## src/rtl/vga_pattern_gen.sv

```systemverilog
// Test-pattern source for the vga_controller pixel pipeline: five patterns, one registered cycle
// from pixel position to RGB, with a debounced button that selects the pattern at the next frame start.
module vga_pattern_gen #(
  parameter int H_BITS        = 11,
  parameter int V_BITS        = 10,
  parameter int H_ACTIVE      = 800,
  parameter int V_ACTIVE      = 600,
  parameter int COLOR_BITS    = 1,
  parameter int CHECK_LOG2    = 5,
  parameter int DEBOUNCE_BITS = 16,
  parameter int RESET_MODE    = 0
) (
  input  logic                  clk_px,
  input  logic                  i_rst_n,
  input  logic [H_BITS-1:0]     i_pos_h,
  input  logic [V_BITS-1:0]     i_pos_v,
  input  logic                  i_btn,
  output logic [COLOR_BITS-1:0] o_red,
  output logic [COLOR_BITS-1:0] o_green,
  output logic [COLOR_BITS-1:0] o_blue,
  output logic [2:0]            o_mode,
  output logic [7:0]            o_frame
);

  localparam int                     BAR_W    = H_ACTIVE / 8;
  localparam logic [H_BITS-1:0]      H_ACT    = H_BITS'(H_ACTIVE);
  localparam logic [H_BITS-1:0]      H_LAST   = H_BITS'(H_ACTIVE - 1);
  localparam logic [V_BITS-1:0]      V_ACT    = V_BITS'(V_ACTIVE);
  localparam logic [V_BITS-1:0]      V_LAST   = V_BITS'(V_ACTIVE - 1);
  localparam logic [H_BITS-1:0]      BAR_LAST = H_BITS'(BAR_W - 1);
  localparam logic [DEBOUNCE_BITS-1:0] DB_MAX = '1;
  localparam logic [2:0]             MODE_RST = 3'(RESET_MODE);

  logic                     r_btn_s1, r_btn_s2, r_btn_stable;
  logic [DEBOUNCE_BITS-1:0] r_db_cnt;
  logic [2:0]               r_pending, r_mode;
  logic [7:0]               r_frame;
  logic [H_BITS-1:0]        r_sub;
  logic [2:0]               r_bar;
  logic [COLOR_BITS-1:0]    r_red, r_green, r_blue;

  logic                     w_frame_start, w_db_diff, w_db_done, w_press;
  logic [2:0]               w_mode, w_pending_nx, w_bar_cur, w_rgb;
  logic [7:0]               w_frame;
  logic [H_BITS-1:0]        w_sub_cur, w_scroll;

  assign w_frame_start = (i_pos_h == '0) && (i_pos_v == '0);
  // The pixel on the frame-start cycle already shows the new mode and frame number.
  assign w_mode        = w_frame_start ? r_pending : r_mode;
  assign w_frame       = w_frame_start ? (r_frame + 8'd1) : r_frame;

  assign w_db_diff     = (r_btn_s2 != r_btn_stable);
  assign w_db_done     = w_db_diff && (r_db_cnt == DB_MAX);
  assign w_press       = w_db_done && r_btn_s2;
  assign w_pending_nx  = (r_pending == 3'd4) ? 3'd0 : (r_pending + 3'd1);

  // Bar position for the current pixel; h==0 restarts the line regardless of stored state.
  assign w_sub_cur     = (i_pos_h == '0) ? '0 : r_sub;
  assign w_bar_cur     = (i_pos_h == '0) ? 3'd0 : r_bar;
  assign w_scroll      = i_pos_h + H_BITS'(i_pos_v) + H_BITS'(w_frame);

  always_comb begin
    w_rgb = 3'b000;
    if (i_pos_h < H_ACT && i_pos_v < V_ACT) begin
      case (w_mode)
        3'd0: w_rgb = {i_pos_h[1:0] == 2'd0, i_pos_h[2:0] == 3'd0, i_pos_h[3:0] == 4'd0};
        3'd1: w_rgb = {(i_pos_h == '0) || (i_pos_h == H_LAST),
                       (i_pos_v == '0) || (i_pos_v == V_LAST), 1'b0};
        3'd2: w_rgb = 3'd7 - w_bar_cur;
        3'd3: w_rgb = {3{~(i_pos_h[CHECK_LOG2] ^ i_pos_v[CHECK_LOG2])}};
        3'd4: w_rgb = w_scroll[5:3];
        default: w_rgb = 3'b000;
      endcase
    end
  end

  always_ff @(posedge clk_px) begin
    if (!i_rst_n) begin
      r_btn_s1     <= 1'b0;
      r_btn_s2     <= 1'b0;
      r_btn_stable <= 1'b0;
      r_db_cnt     <= '0;
      r_pending    <= MODE_RST;
      r_mode       <= MODE_RST;
      r_frame      <= 8'd0;
      r_sub        <= '0;
      r_bar        <= 3'd0;
      r_red        <= '0;
      r_green      <= '0;
      r_blue       <= '0;
    end else begin
      r_btn_s1 <= i_btn;
      r_btn_s2 <= r_btn_s1;

      if (!w_db_diff) begin
        r_db_cnt <= '0;
      end else if (w_db_done) begin
        r_btn_stable <= r_btn_s2;
        r_db_cnt     <= '0;
      end else begin
        r_db_cnt <= r_db_cnt + 1'b1;
      end

      // A press coinciding with frame start lands in pending only; display picks it up next frame.
      if (w_press) r_pending <= w_pending_nx;

      if (w_frame_start) begin
        r_mode  <= r_pending;
        r_frame <= r_frame + 8'd1;
      end

      if (w_sub_cur == BAR_LAST) begin
        r_sub <= '0;
        r_bar <= (w_bar_cur == 3'd7) ? 3'd7 : (w_bar_cur + 3'd1);
      end else begin
        r_sub <= w_sub_cur + 1'b1;
        r_bar <= w_bar_cur;
      end

      r_red   <= {COLOR_BITS{w_rgb[2]}};
      r_green <= {COLOR_BITS{w_rgb[1]}};
      r_blue  <= {COLOR_BITS{w_rgb[0]}};
    end
  end

  assign o_red   = r_red;
  assign o_green = r_green;
  assign o_blue  = r_blue;
  assign o_mode  = r_mode;
  assign o_frame = r_frame;

endmodule

```

## config.mk

```make
export PLATFORM = ihp-sg13g2
export DESIGN_NAME = vga_pattern_gen
export DESIGN_NICKNAME = d
export VERILOG_FILES = /design/src/rtl/vga_pattern_gen.sv
export SDC_FILE = /design/constraint.sdc
export NUM_CORES = 1
export LEC_CHECK = 0
export BUFFER_PORTS_ARGS = -buffer_cell sg13g2_buf_4
export CORE_ASPECT_RATIO = 1.5
export CORE_MARGIN = 17
export CORE_UTILIZATION = 45
export DETAILED_ROUTE_END_ITERATION = 8
export PLACE_DENSITY = 0.73
export SLEW_MARGIN = 20
export SYNTH_ARGS = -nofsm -noshare
export SYNTH_HDL_FRONTEND = slang
export SYNTH_SLANG_ARGS = --single-unit
```

## constraint.sdc

```tcl
create_clock -name clk_px -period 2.2 [get_ports clk_px]
set_clock_uncertainty 0.15 [all_clocks]
set_input_delay 0.11 -clock clk_px [delete_from_list [all_inputs] [get_ports clk_px]]
set_output_delay 0.11 -clock clk_px [all_outputs]
set_load 0.01 [all_outputs]
```

* After elaboration in Yosys (flattened, before gate mapping)
Index checks and enable logic that the tools add are counted.
** Cells by class
- Eq/ne operators :: 11
- Mux-type cells :: 8
- Magnitude comparators :: 2
- $add $sub $neg :: 8
- Reduce and logical (&&, ||, !) cells :: 16
- Bitwise logic cells :: 4
** Operators by type and width (count)
- adder 16 x 1 -> 16 bit (second input constant) :: 1
- equality test 16 bit (second input constant) :: 1
- two-way mux 3 bit :: 5
- one-hot mux 3 bit (5 select lines) :: 1
- adder 6 bit :: 2
- adder 11 x 1 -> 11 bit (second input constant) :: 1
- equality test 11 x 10 -> 1 bit (second input constant) :: 1
- equality test 11 x 7 -> 1 bit (second input constant) :: 1
- zero test 11 bit :: 1
- less-than comparator 11 x 10 -> 1 bit (second input constant) :: 1
- two-way mux 11 bit :: 1
- equality test 10 bit (second input constant) :: 1
- zero test 10 bit :: 1
- less-than comparator 10 bit (second input constant) :: 1
- equality test 3 bit (second input constant) :: 3
- adder 8 x 1 -> 8 bit (second input constant) :: 1
- two-way mux 8 bit :: 1
- adder 3 x 1 -> 3 bit (second input constant) :: 2
- equality test 3 x 2 -> 1 bit (second input constant) :: 2
- zero test 3 bit :: 2
- logical AND 1 bit :: 4
- zero test 4 bit :: 1
- AND reduction 2 bit :: 2
- equality test 3 x 1 -> 1 bit (second input constant) :: 1
- 8 further kinds :: 11
** Storage, ports and cells
- Bits of input ports :: 24
- Logic and storage cells :: 61
- Output and inout port bits :: 14
- Bits in registers :: 50

* Logic depth before layout (Yosys ltp)
Gate-level depths: netlist (run 1).
- Depth after elaboration :: 5
- Gate-level depth with buffers :: 11
- Gate-level depth less buffers :: 9

* Worst setup path after synthesis (run 1)
No wires, ideal clock.
- Path type :: register -> register
- Start :: register r_db_cnt[1]
- End :: register r_db_cnt[10]
- Path buffers :: 1
- Setup slack :: 0.422 ns
- Data required time :: 1.926 ns
- Cell stages (with the launch flop) :: 10
- Arrival :: 1.504 ns
- Clock period less this slack :: 1.778 ns
- Path through :: dfrbpq_1 and4_1 and3_2 and4_1 and4_1 and2_1 nand4_1 nand2b_1 buf_1 nor2_1
** Between the ends
- Cells in the longest elaborated chain, start to end :: 3
- Elaborated cells between the ends (all ways) :: 4
- Classes of those cells :: add/sub: 1; eq/ne: 1; reduce/logical: 2
** RTL lines
- start: declaration :: RTL line 35 : logic [DEBOUNCE_BITS-1:0] r_db_cnt;
- start signal: assignment :: RTL line 101 : r_db_cnt <= r_db_cnt + 1'b1;
- branches (longest 3 deep; another with adder 16 x 1 -> 16 bit)
Parallel ways; which one is timed is not known.
A chain may end at the register's enable or synchronous reset.

* Worst setup path after layout (run 1)
- Start :: register r_frame[0] (netlist: o_frame[0])
- End :: register r_red (netlist: o_red)
** Between the ends
- Cells in the longest elaborated chain, start to end :: 4
** RTL lines
- start: declaration :: RTL line 37 : logic [7:0] r_frame;
- start signal: assignment :: RTL line 109 : r_frame <= r_frame + 8'd1;
- adder 8 x 1 -> 8 bit
- two-way mux 8 bit *
- adder 6 bit * :: RTL line 60 : assign w_scroll = i_pos_h + H_BITS'(i_pos_v) + H_BITS'(w_frame);
- one-hot mux 3 bit (5 select lines) * :: RTL line 65 : case (w_mode)
- end signal: assignment :: RTL line 120 : r_red <= {COLOR_BITS{w_rgb[2]}};
- end: declaration :: RTL line 40 : logic [COLOR_BITS-1:0] r_red, r_green, r_blue;
Mark *: on every way between the ends. The rest lies on a longest branch, timed or not.

==> impl_metrics.env, run 1 <==
export IMPL_status="finished, final reports clean"
export IMPL_cts_sinks=50
export IMPL_critPathRequiredTime_ns=2.17
export IMPL_drv_fanout=0
export IMPL_die_h_um=168.4
export IMPL_drt_pass1_iterations=4
export IMPL_final_period_utilization_pct=88.51
export IMPL_io_pins=38
export IMPL_cts_max_level=3
export IMPL_die_area_um2=20820
export IMPL_cp_cell_sequence="nand2_1 -> nor4_1 -> a21oi_1 -> nor2_1 -> a21oi_1 -> o21ai_1 -> o21ai_1 -> a221oi_1 -> nand3b_1"
export IMPL_die_w_um=123.6
export IMPL_vias=2531
export IMPL_gr_total_overflow=0
export IMPL_grt_pass1_vias=2426
export IMPL_cp_max_fo=8
export IMPL_ys_warn_count=1
export IMPL_worstSkewPairLatency_ns=0.24
export IMPL_timing_rr_start="o_frame[0]"
export IMPL_syn_inst=337
export IMPL_critPathLaunchType="flop"
export IMPL_final_net_count=464
export IMPL_finalSetupViolations=0
export IMPL_cts_reportedPaths_clkPinSlew_ns=0.06
export IMPL_hold_viol=0
export IMPL_vias_per_cell=5.700
export IMPL_final_common_cell="nor2_1"
export IMPL_crit_path_end="o_red"
export IMPL_avgSynthCellArea_um2=16.09
export IMPL_p_per_area_nw_per_um2=262.6
export IMPL_relSlewSlack_pct=85.88
export IMPL_antenna_found_initial=0
export IMPL_grtUsagemetal3_pct=7.704
export IMPL_final_util_pct=55.18
export IMPL_period_needed_ns=1.947
export IMPL_max_slew_worst_pin_slew_ns=0.3540
export IMPL_first_iter_violations=162
export IMPL_worstPathArrival_ns=1.91
export IMPL_fin_setup_tns_ns=0
export IMPL_fillers=695
export IMPL_use_metal2_pct=18.69
export IMPL_hp_start="i_pos_h[10]"
export IMPL_ys_types=35
export IMPL_rsz0062_at_grt="no"
export IMPL_drive_above_1_share_pct=11.49
export IMPL_p_leak_uw=0.3541
export IMPL_antenna_left=0
export IMPL_rr_worst_depth=9
export IMPL_startpoint="o_frame[0]"
export IMPL_syn_cell_area_um2=5421
export IMPL_synthToLayoutAreaGrowth_pct=20.21
export IMPL_crit_path_max_incr_delay_ns=0.28
export IMPL_peakVddDrop_uv=2421
export IMPL_gp_congestion=0.4613
export IMPL_grt_busiest_layer="Metal2"
export IMPL_drc=0
export IMPL_cts_root_buf="buf_4"
export IMPL_start_util_pct=45.90
export IMPL_wl_per_cell_um=20.40
export IMPL_rows=35
export IMPL_cpMaxStageDelayCell="dfrbpq_1"
export IMPL_tapCellCount=0
export IMPL_cts_tree="built"
export IMPL_portBuffers=37
export IMPL_finish_instance_area_um2=6517
export IMPL_mostFrequentLayoutCells="56 x nor2_1, 50 x dfrbpq_1, 50 x tiehi"
export IMPL_fmax_mhz=513.5
export IMPL_r2r_end="o_red"
export IMPL_ys_ff_latch=50
export IMPL_reg2reg_slack_ns=0.25
export IMPL_coreArea_um2=11810
export IMPL_crit_type="reg2reg"
export IMPL_postCtsSetupBuffers=0
export IMPL_routed_wl_um=9056
export IMPL_grt_util_all_layers_pct=6.273
export IMPL_cp_end_kind="flop"
export IMPL_cts_buffer_depth=2
export IMPL_cts_made_buffers=9
export IMPL_diodes=0
export IMPL_fin_hold_ws_ns=0.01001
export IMPL_seq_area_frac_synth_pct=45.18
export IMPL_grt_pass1_wl_um=14850
export IMPL_placed_area_um2=6305
export IMPL_hpwlAfterDp_um=7317
export IMPL_drv_slew=0
export IMPL_multiInputGateArea_um2=2800
export IMPL_maxCapViolCount=0
export IMPL_final_seq_area_um2=2449
export IMPL_hp_class="in2reg"
export IMPL_use_metal4_pct=0.2762
export IMPL_p_total_uw=1711
export IMPL_grt_max_degree=9
-- worst min-delay path by stage --
stage / end / slack (ns) / cells after the start
after floorplan: r_btn_s1 / 0.05 / 1
after global placement: r_btn_s2 / 0.11 / 1
after detailed placement: r_btn_s2 / 0.11 / 1
after CTS: o_green / 0.006 / 4
after global routing: o_green / 0.01 / 4
final: o_green / 0.01 / 4
-- through the flow --
stage | std cells | worst slack (ns)
2_1_floorplan | 386 | 0.4224
3_3_place_gp | 426 | 0.1561
3_5_place_dp | 426 | 0.1118
4_1_cts | 444 | 0.2330
5_1_grt | 444 | 0.03855
6_report | 444 | 0.2527
-- worst max-delay path: cells and delay by family (launching register included) --
kind               cells  cell delay (ns)
and+or+nand+nor        4             0.66
DFF                    1             0.28
AOI/OAI and AO/OA      5             0.74
-- synth_stat cells --
cell type / instances / area [um2]
a21o_1: 6 / 76.20
a21oi_1: 16 / 145.2
a221oi_1: 2 / 29.03
a22oi_1: 5 / 54.24
and2_1: 11 / 99.79
and3_1: 1 / 12.70
and3_2: 1 / 12.70
and4_1: 7 / 101.6
buf_1: 5 / 36.29
buf_4: 2 / 29.03
buf_8: 1 / 23.59
dfrbpq_1: 50 / 2449
inv_1: 14 / 76.20
mux2_1: 9 / 163.3
mux4_1: 2 / 76.20
nand2_1: 23 / 166.9
nand2b_1: 6 / 54.43
nand3_1: 16 / 145.2
nand3b_1: 3 / 38.10
nand4_1: 9 / 97.98
nor2_1: 56 / 406.4
nor2_2: 1 / 10.89
nor2b_1: 5 / 45.36
nor3_1: 6 / 54.43
nor3_2: 1 / 16.33
nor4_1: 7 / 76.20
nor4_2: 1 / 21.77
o21ai_1: 15 / 136.1
or2_1: 6 / 54.43
or3_1: 4 / 50.80
or3_2: 1 / 14.52
or4_1: 4 / 58.06
tiehi: 1 / 7.258
xnor2_1: 23 / 333.8
xor2_1: 17 / 246.8
-- cell type report --
class / count / area share [%]
Multi-Input combinational cell: 264 / 42.96
Sequential cell: 50 / 37.58
Timing Repair Buffer: 51 / 10.22
Tie cell: 50 / 5.568
Clock buffer: 9 / 2.004
Inverter: 14 / 1.169
Clock inverter: 6 / 0.5011
-- state kept, by name (all words and copies together) (netlist names), 3 cells and up --
register,cells
r_db_cnt,16
o_frame,8
r_sub,11
o_mode,3
r_bar,3
r_pending,3
-- report_power, final --
group / internal [uW] / switching (uW) / total, uW
sequential: 1230 / 3.13 / 1240
clock: 159 / 203 / 363
combinational: 49.8 / 63.5 / 113
-- what timing repair did --
action | in CTS | in global routing
hold endpoints to repair | 5 | 0
resized for setup | 0 | 0
hold buffers | 3 | 0
-- metal layers --
layer   share of wire, %  wire [um]  vias up
Metal1                 -          -     1362
Metal2                58       5250     1091
Metal3                36       3256       78
Metal4               6.1        550        0
Metal5                 0          0        -
-- kinds of logic (layout without fill, tap and decap cells) --
family          after synthesis  in the layout  synth area share [%]
flops                        50             50                 45.18
other cells                   1             50                0.1339
buf+inv                      22             80                 3.046
simple gates                169            169                 28.38
xor+xnor                     40             40                 10.71
compound gates               44             44                 8.129
mux                          11             11                 4.418
Note: power is estimated with default switching activity, not from simulation.
==> run 2: changes to the inputs <==
RECOVER_POWER = 50   (was default)
==> run 2 against run 1 <==
  * Critical path depth rose by 1
  * Via count grew 0.40%
  * First-iteration DRC count down 13%
  * Routed wire length rose by 0.27%
  * Clock-buffer cell count unchanged
  * Register-to-register slack barely moved
  * Total power decreased by 0.11%
  * Hold slack improved by 0.0030 ns
  * Global-route usage unchanged
  * Utilization fell by 0.25 points
  * Non-clock buffer count unchanged
  * Final area decreased by 0.45%
==> impl_metrics.env, run 2 (synthesis gave the netlist of run 1 again) <==
export IMPL_worstPathArrival_ns=2.02
export IMPL_start_util_pct=45.90
export IMPL_die_h_um=168.4
export IMPL_cp_max_fo=5
export IMPL_gp_congestion=0.4613
export IMPL_reg2reg_slack_ns=0.25
export IMPL_cts_max_level=3
export IMPL_p_leak_uw=0.3524
export IMPL_cp_end_kind="flop"
export IMPL_cts_root_buf="buf_4"
export IMPL_antenna_left=0
export IMPL_path_buf_inv=1
export IMPL_relSlewSlack_pct=85.91
export IMPL_peakVddDrop_uv=2421
export IMPL_tapCellCount=0
export IMPL_hp_class="in2reg"
export IMPL_critPathLaunchType="primary input"
export IMPL_p_total_uw=1709
export IMPL_worstSkewPairLatency_ns=0.24
export IMPL_fin_ws_ns=0.1429
export IMPL_critical_path_top_delay_family="simple AND/OR/NAND/NOR gates"
export IMPL_die_area_um2=20820
export IMPL_p_per_area_nw_per_um2=263.5
export IMPL_cpMaxStageDelayCell="nor4_1"
export IMPL_vias_per_cell=5.723
export IMPL_diodes=0
export IMPL_critPathRequiredTime_ns=2.17
export IMPL_routed_wl_um=9080
export IMPL_period_needed_ns=2.057
export IMPL_first_iter_violations=141
export IMPL_hold_viol=0
export IMPL_max_slew_worst_pin_slew_ns=0.3534
export IMPL_portBuffers=37
export IMPL_maxCapViolCount=0
export IMPL_vias=2541
export IMPL_crit_type="in2reg"
export IMPL_hpwlAfterDp_um=7317
export IMPL_drc=0
export IMPL_rows=35
export IMPL_drt_pass1_iterations=4
export IMPL_fin_hold_ws_ns=0.01302
export IMPL_coreArea_um2=11810
export IMPL_crit_path_max_incr_delay_ns=0.33
export IMPL_cp_cell_sequence="dlygate4sd2_1 -> nor4_1 -> nand3_1 -> o21ai_1 -> nand4_1 -> a21oi_1 -> o21ai_1 -> o21ai_1 -> a221oi_1 -> nand3b_1"
export IMPL_cts_reportedPaths_clkPinSlew_ns=0.06
export IMPL_drv_slew=0
export IMPL_cp_common_cell="o21ai_1"
export IMPL_mostFrequentLayoutCells="56 x nor2_1, 50 x dfrbpq_1, 50 x tiehi"
export IMPL_die_w_um=123.6
export IMPL_grt_pass1_wl_um=14850
export IMPL_cts_buffer_depth=2
export IMPL_final_net_count=464
export IMPL_cts_sinks=50
export IMPL_largest_reg_flops=16
export IMPL_io_pins=38
export IMPL_rsz0062_at_grt="no"
export IMPL_final_util_pct=54.93
export IMPL_dp_slack_ns=0.1118
export IMPL_status="finished, final reports clean"
export IMPL_grt_util_all_layers_pct=6.273
export IMPL_regMostFlops="r_db_cnt"
export IMPL_cts_made_buffers=9
export IMPL_antenna_found_initial=0
export IMPL_final_common_cell="nor2_1"
export IMPL_wl_per_cell_um=20.45
export IMPL_drive_above_1_share_pct=7.658
export IMPL_drv_fanout=0
export IMPL_gr_total_overflow=0
export IMPL_grt_max_degree=9
export IMPL_final_period_utilization_pct=93.50
export IMPL_synthToLayoutAreaGrowth_pct=19.68
export IMPL_cts_tree="built"
export IMPL_finalSetupViolations=0
export IMPL_fmax_mhz=486.1
export IMPL_fin_setup_tns_ns=0
export IMPL_grt_pass1_vias=2426
[run 2: stage by stage]
| step | instance area (um2) | std cells |
|---|---|---|
| 2_1_floorplan | 5777 | 386 |
| 3_3_place_gp | 6305 | 426 |
| 3_5_place_dp | 6305 | 426 |
| 4_1_cts | 6517 | 444 |
| 5_1_grt | 6488 | 444 |
| 6_report | 6488 | 444 |
[run 2: path summary, 6_finish.rpt]
kind | start | endpoint | cells past startpoint
setup / recovery | i_pos_h[7] | o_red | 10
setup reg to reg | r_db_cnt[1] | r_db_cnt[2] | 9
hold / removal | i_pos_h[10] | o_green | 4
hold reg to reg | r_btn_s1 | r_btn_s2 | 1
[run 2: layout make-up]
type,count,area [um2]
Fill cell,698,5323
Multi-Input combinational cell,264,2800
Sequential cell,50,2449
Timing Repair Buffer,51,636.9
Tie cell,50,362.9
Clock buffer,9,130.6
Inverter,14,76.20
Clock inverter,6,32.66
[run 2: power breakdown]
| group | internal, uW | switching [uW] |
|---|---|---|
| logic | 49.0 | 63.6 |
| clock network | 159 | 202 |
| registers | 1230 | 3.09 |
[run 2: timing repair]
action / CTS / global route
endpoints found under the hold margin: 5 / 0
hold buffers: 3 / 0
resized for setup: 0 / 0
setup buffers: 0 / 0
[run 2: worst register-to-register path, stage by stage (launching register included)]
cell	delay, ns
dfrbpq_1	0.22
and4_1	0.20
and3_1	0.20
and4_1	0.23
and4_1	0.20
and2_1	0.16
nand4_1	0.19
nand2b_1	0.10
buf_1	0.14
nor2_1	0.06
[run 2: metal layers]
layer	vias up	wire length (um)	global-route usage (%)
Metal2	1104	5348	18.69
Metal4	0	495	0.2762
Metal1	1364	-	-
Metal5	-	0	0
Metal3	73	3236	7.704
==> run 3: changes to the inputs <==
clock period = 2.4 ns   (was 2.2 ns; I/O delays follow)
==> run 3 against run 2 <==
  * Die area did not move
  * Via count is 1.9% lower
  * First-iteration DRC count fell by 13%
  * Final area is 0.62% lower
  * Hold slack better by 0.033 ns
  * Final cell count decreased by 0.68%
  * Sequential power down 9%
  * Clock power decreased by 10%
  * Utilization decreased by 0.34 points
  * Combinational power shrank 9%
  * Sequential share of layout area rose by 0.23 points
  * Critical endpoint is now r_db_cnt[4]
  * Largest cell class unchanged
  * Largest power group unchanged
  * Highest routed layer unchanged
==> impl_metrics.env, run 3 (synthesis gave the netlist of run 1 again) <==
export IMPL_status="finished, final reports clean"
export IMPL_coreArea_um2=11810
export IMPL_die_area_um2=20820
export IMPL_die_h_um=168.4
export IMPL_hp_class="in2reg"
export IMPL_holdPathEnd="o_blue"
export IMPL_fin_ws_ns=0.3260
export IMPL_netSwitchingFraction_pct=15.41
export IMPL_finalSetupViolations=0
export IMPL_final_cells=441
export IMPL_hpwlAfterDp_um=7397
export IMPL_cp_max_fo=6
export IMPL_p_per_area_nw_per_um2=242.1
export IMPL_grt_pass1_wl_um=15050
export IMPL_cts_sinks=50
export IMPL_synthToLayoutAreaGrowth_pct=18.94
export IMPL_cts_buffer_depth=2
export IMPL_antenna_left=0
export IMPL_grt_pass1_vias=2410
export IMPL_critPathLaunchType="flop"
export IMPL_start_util_pct=45.90
export IMPL_cts_max_level=3
export IMPL_drt_pass1_iterations=4
export IMPL_max_slew_worst_pin_slew_ns=0.3863
export IMPL_cts_made_buffers=9
export IMPL_maxCapViolCount=0
export IMPL_fin_hold_ws_ns=0.04577
export IMPL_r2r_end="r_db_cnt[4]"
export IMPL_cts_root_buf="buf_4"
export IMPL_gp_congestion=0.4595
export IMPL_hold_viol=0
export IMPL_drv_slew=0
export IMPL_worstPathArrival_ns=2.04
export IMPL_fmax_mhz=482.2
export IMPL_cts_tree="built"
export IMPL_seqPwrFrac_pct=72.6
export IMPL_die_w_um=123.6
export IMPL_first_iter_violations=122
export IMPL_p_switching_uw=240.6
export IMPL_dp_slack_ns=0.2092
export IMPL_fin_setup_tns_ns=0
export IMPL_peakVddDrop_uv=4876
export IMPL_largest_reg_flops=16
export IMPL_routed_wl_um=9094
export IMPL_final_net_count=461
export IMPL_relSlewSlack_pct=84.59
export IMPL_final_common_cell="nor2_1"
export IMPL_drv_fanout=0
export IMPL_worstSkewPairLatency_ns=0.23
export IMPL_wl_per_cell_um=20.62
export IMPL_p_leak_uw=0.3550
export IMPL_combPwrFrac_pct=6.6
export IMPL_vias_per_cell=5.653
export IMPL_final_period_utilization_pct=86.42
export IMPL_rr_worst_depth=9
export IMPL_timing_rr_start="r_db_cnt[0]"
export IMPL_p_int_uw=1320
export IMPL_regMostFlops="r_db_cnt"
export IMPL_placed_cells=423
export IMPL_min_path_cells=4
export IMPL_grt_util_all_layers_pct=6.336
export IMPL_period_needed_ns=2.074
export IMPL_cp_end_kind="flop"
export IMPL_critPathRequiredTime_ns=2.36
export IMPL_rsz0062_at_grt="no"
export IMPL_gr_total_overflow=0
export IMPL_cts_resized_gates=0
export IMPL_rows=35
export IMPL_drive_above_1_share_pct=7.256
export IMPL_crit_type="reg2reg"
export IMPL_hp_start="i_pos_h[10]"
export IMPL_clockPowerShare_pct=20.8
export IMPL_antenna_found_initial=0
export IMPL_vias=2493
export IMPL_diodes=0
export IMPL_mostFrequentLayoutCells="57 x nor2_1, 50 x dfrbpq_1, 50 x tiehi"
export IMPL_tapCellCount=0
export IMPL_drc=0
export IMPL_portBuffers=37
export IMPL_reg2reg_slack_ns=0.33
export IMPL_io_pins=38
export IMPL_grt_max_degree=9
export IMPL_cts_reportedPaths_clkPinSlew_ns=0.05
run 3: cell count changes in the layout (fill, tap and decap cells not counted), sizes merged:
cell         change
buf              -2
dlygate4sd2      -1
run 3: how the worst max path moves through the flow:
stage                      from            to  depth (start not counted)
global placement     i_pos_h[7]         o_red                         10
CTS                 r_db_cnt[0]   r_db_cnt[4]                          9
finish              r_db_cnt[0]   r_db_cnt[4]                          9
detailed placement   i_pos_h[1]         o_red                         10
floorplan           r_db_cnt[1]  r_db_cnt[10]                          9
global route        r_db_cnt[0]   r_db_cnt[6]                          9
run 3: critical path: stages (launching register included):
cell and delay (ns):
dfrbpq_1 0.23, and4_1 0.20, and3_1 0.19, and4_1 0.24, and4_1 0.21, and2_1 0.15
nand4_1 0.19, nand2b_1 0.18, buf_1 0.16, nor2_1 0.06
run 3: cell type report:
class | instances | area [um2]
clock buffers | 9 | 130.6
inverters | 14 | 76.20
multi-input cells | 264 | 2789
flip-flops and latches | 50 | 2449
tie cells | 50 | 362.9
repair buffers | 48 | 607.8
fillers | 687 | 5363
clock inverters | 6 | 32.66
run 3: what timing repair did:
action                     4_1_cts  5_1_grt
setup buffers                    0        0
hold endpoints to repair         3        0
setup endpoints to repair        0        0
hold buffers                     3        0
run 3: through the flow:
stage | instance area, um2 | total power [uW] | util, %
2_1_floorplan | 5777 | 1209 | -
3_3_place_gp | 6283 | 1246 | 53.20
3_5_place_dp | 6283 | 1248 | 53.20
4_1_cts | 6496 | 1575 | 54.99
5_1_grt | 6448 | 1616 | 54.59
6_report | 6448 | 1561 | 54.59
run 3: power by group through the flow:
stage | registers (uW) | clock network [uW] | logic [uW]
floorplan | 1150 | 0 | 60.5
global placement | 1150 | 0 | 97.6
detailed placement | 1150 | 0 | 99.5
CTS | 1130 | 340 | 103
global route | 1130 | 369 | 116
finish | 1130 | 325 | 103
run 3: layer usage:
| metal | GRT usage (%) | vias to the layer above | wire length (um) |
|---|---|---|---|
| Metal2 | 19.45 | 1059 | 5413 |
| Metal4 | 0 | 0 | 524 |
| Metal1 | - | 1357 | - |
| Metal5 | 0 | - | 0 |
| Metal3 | 7.569 | 77 | 3156 |
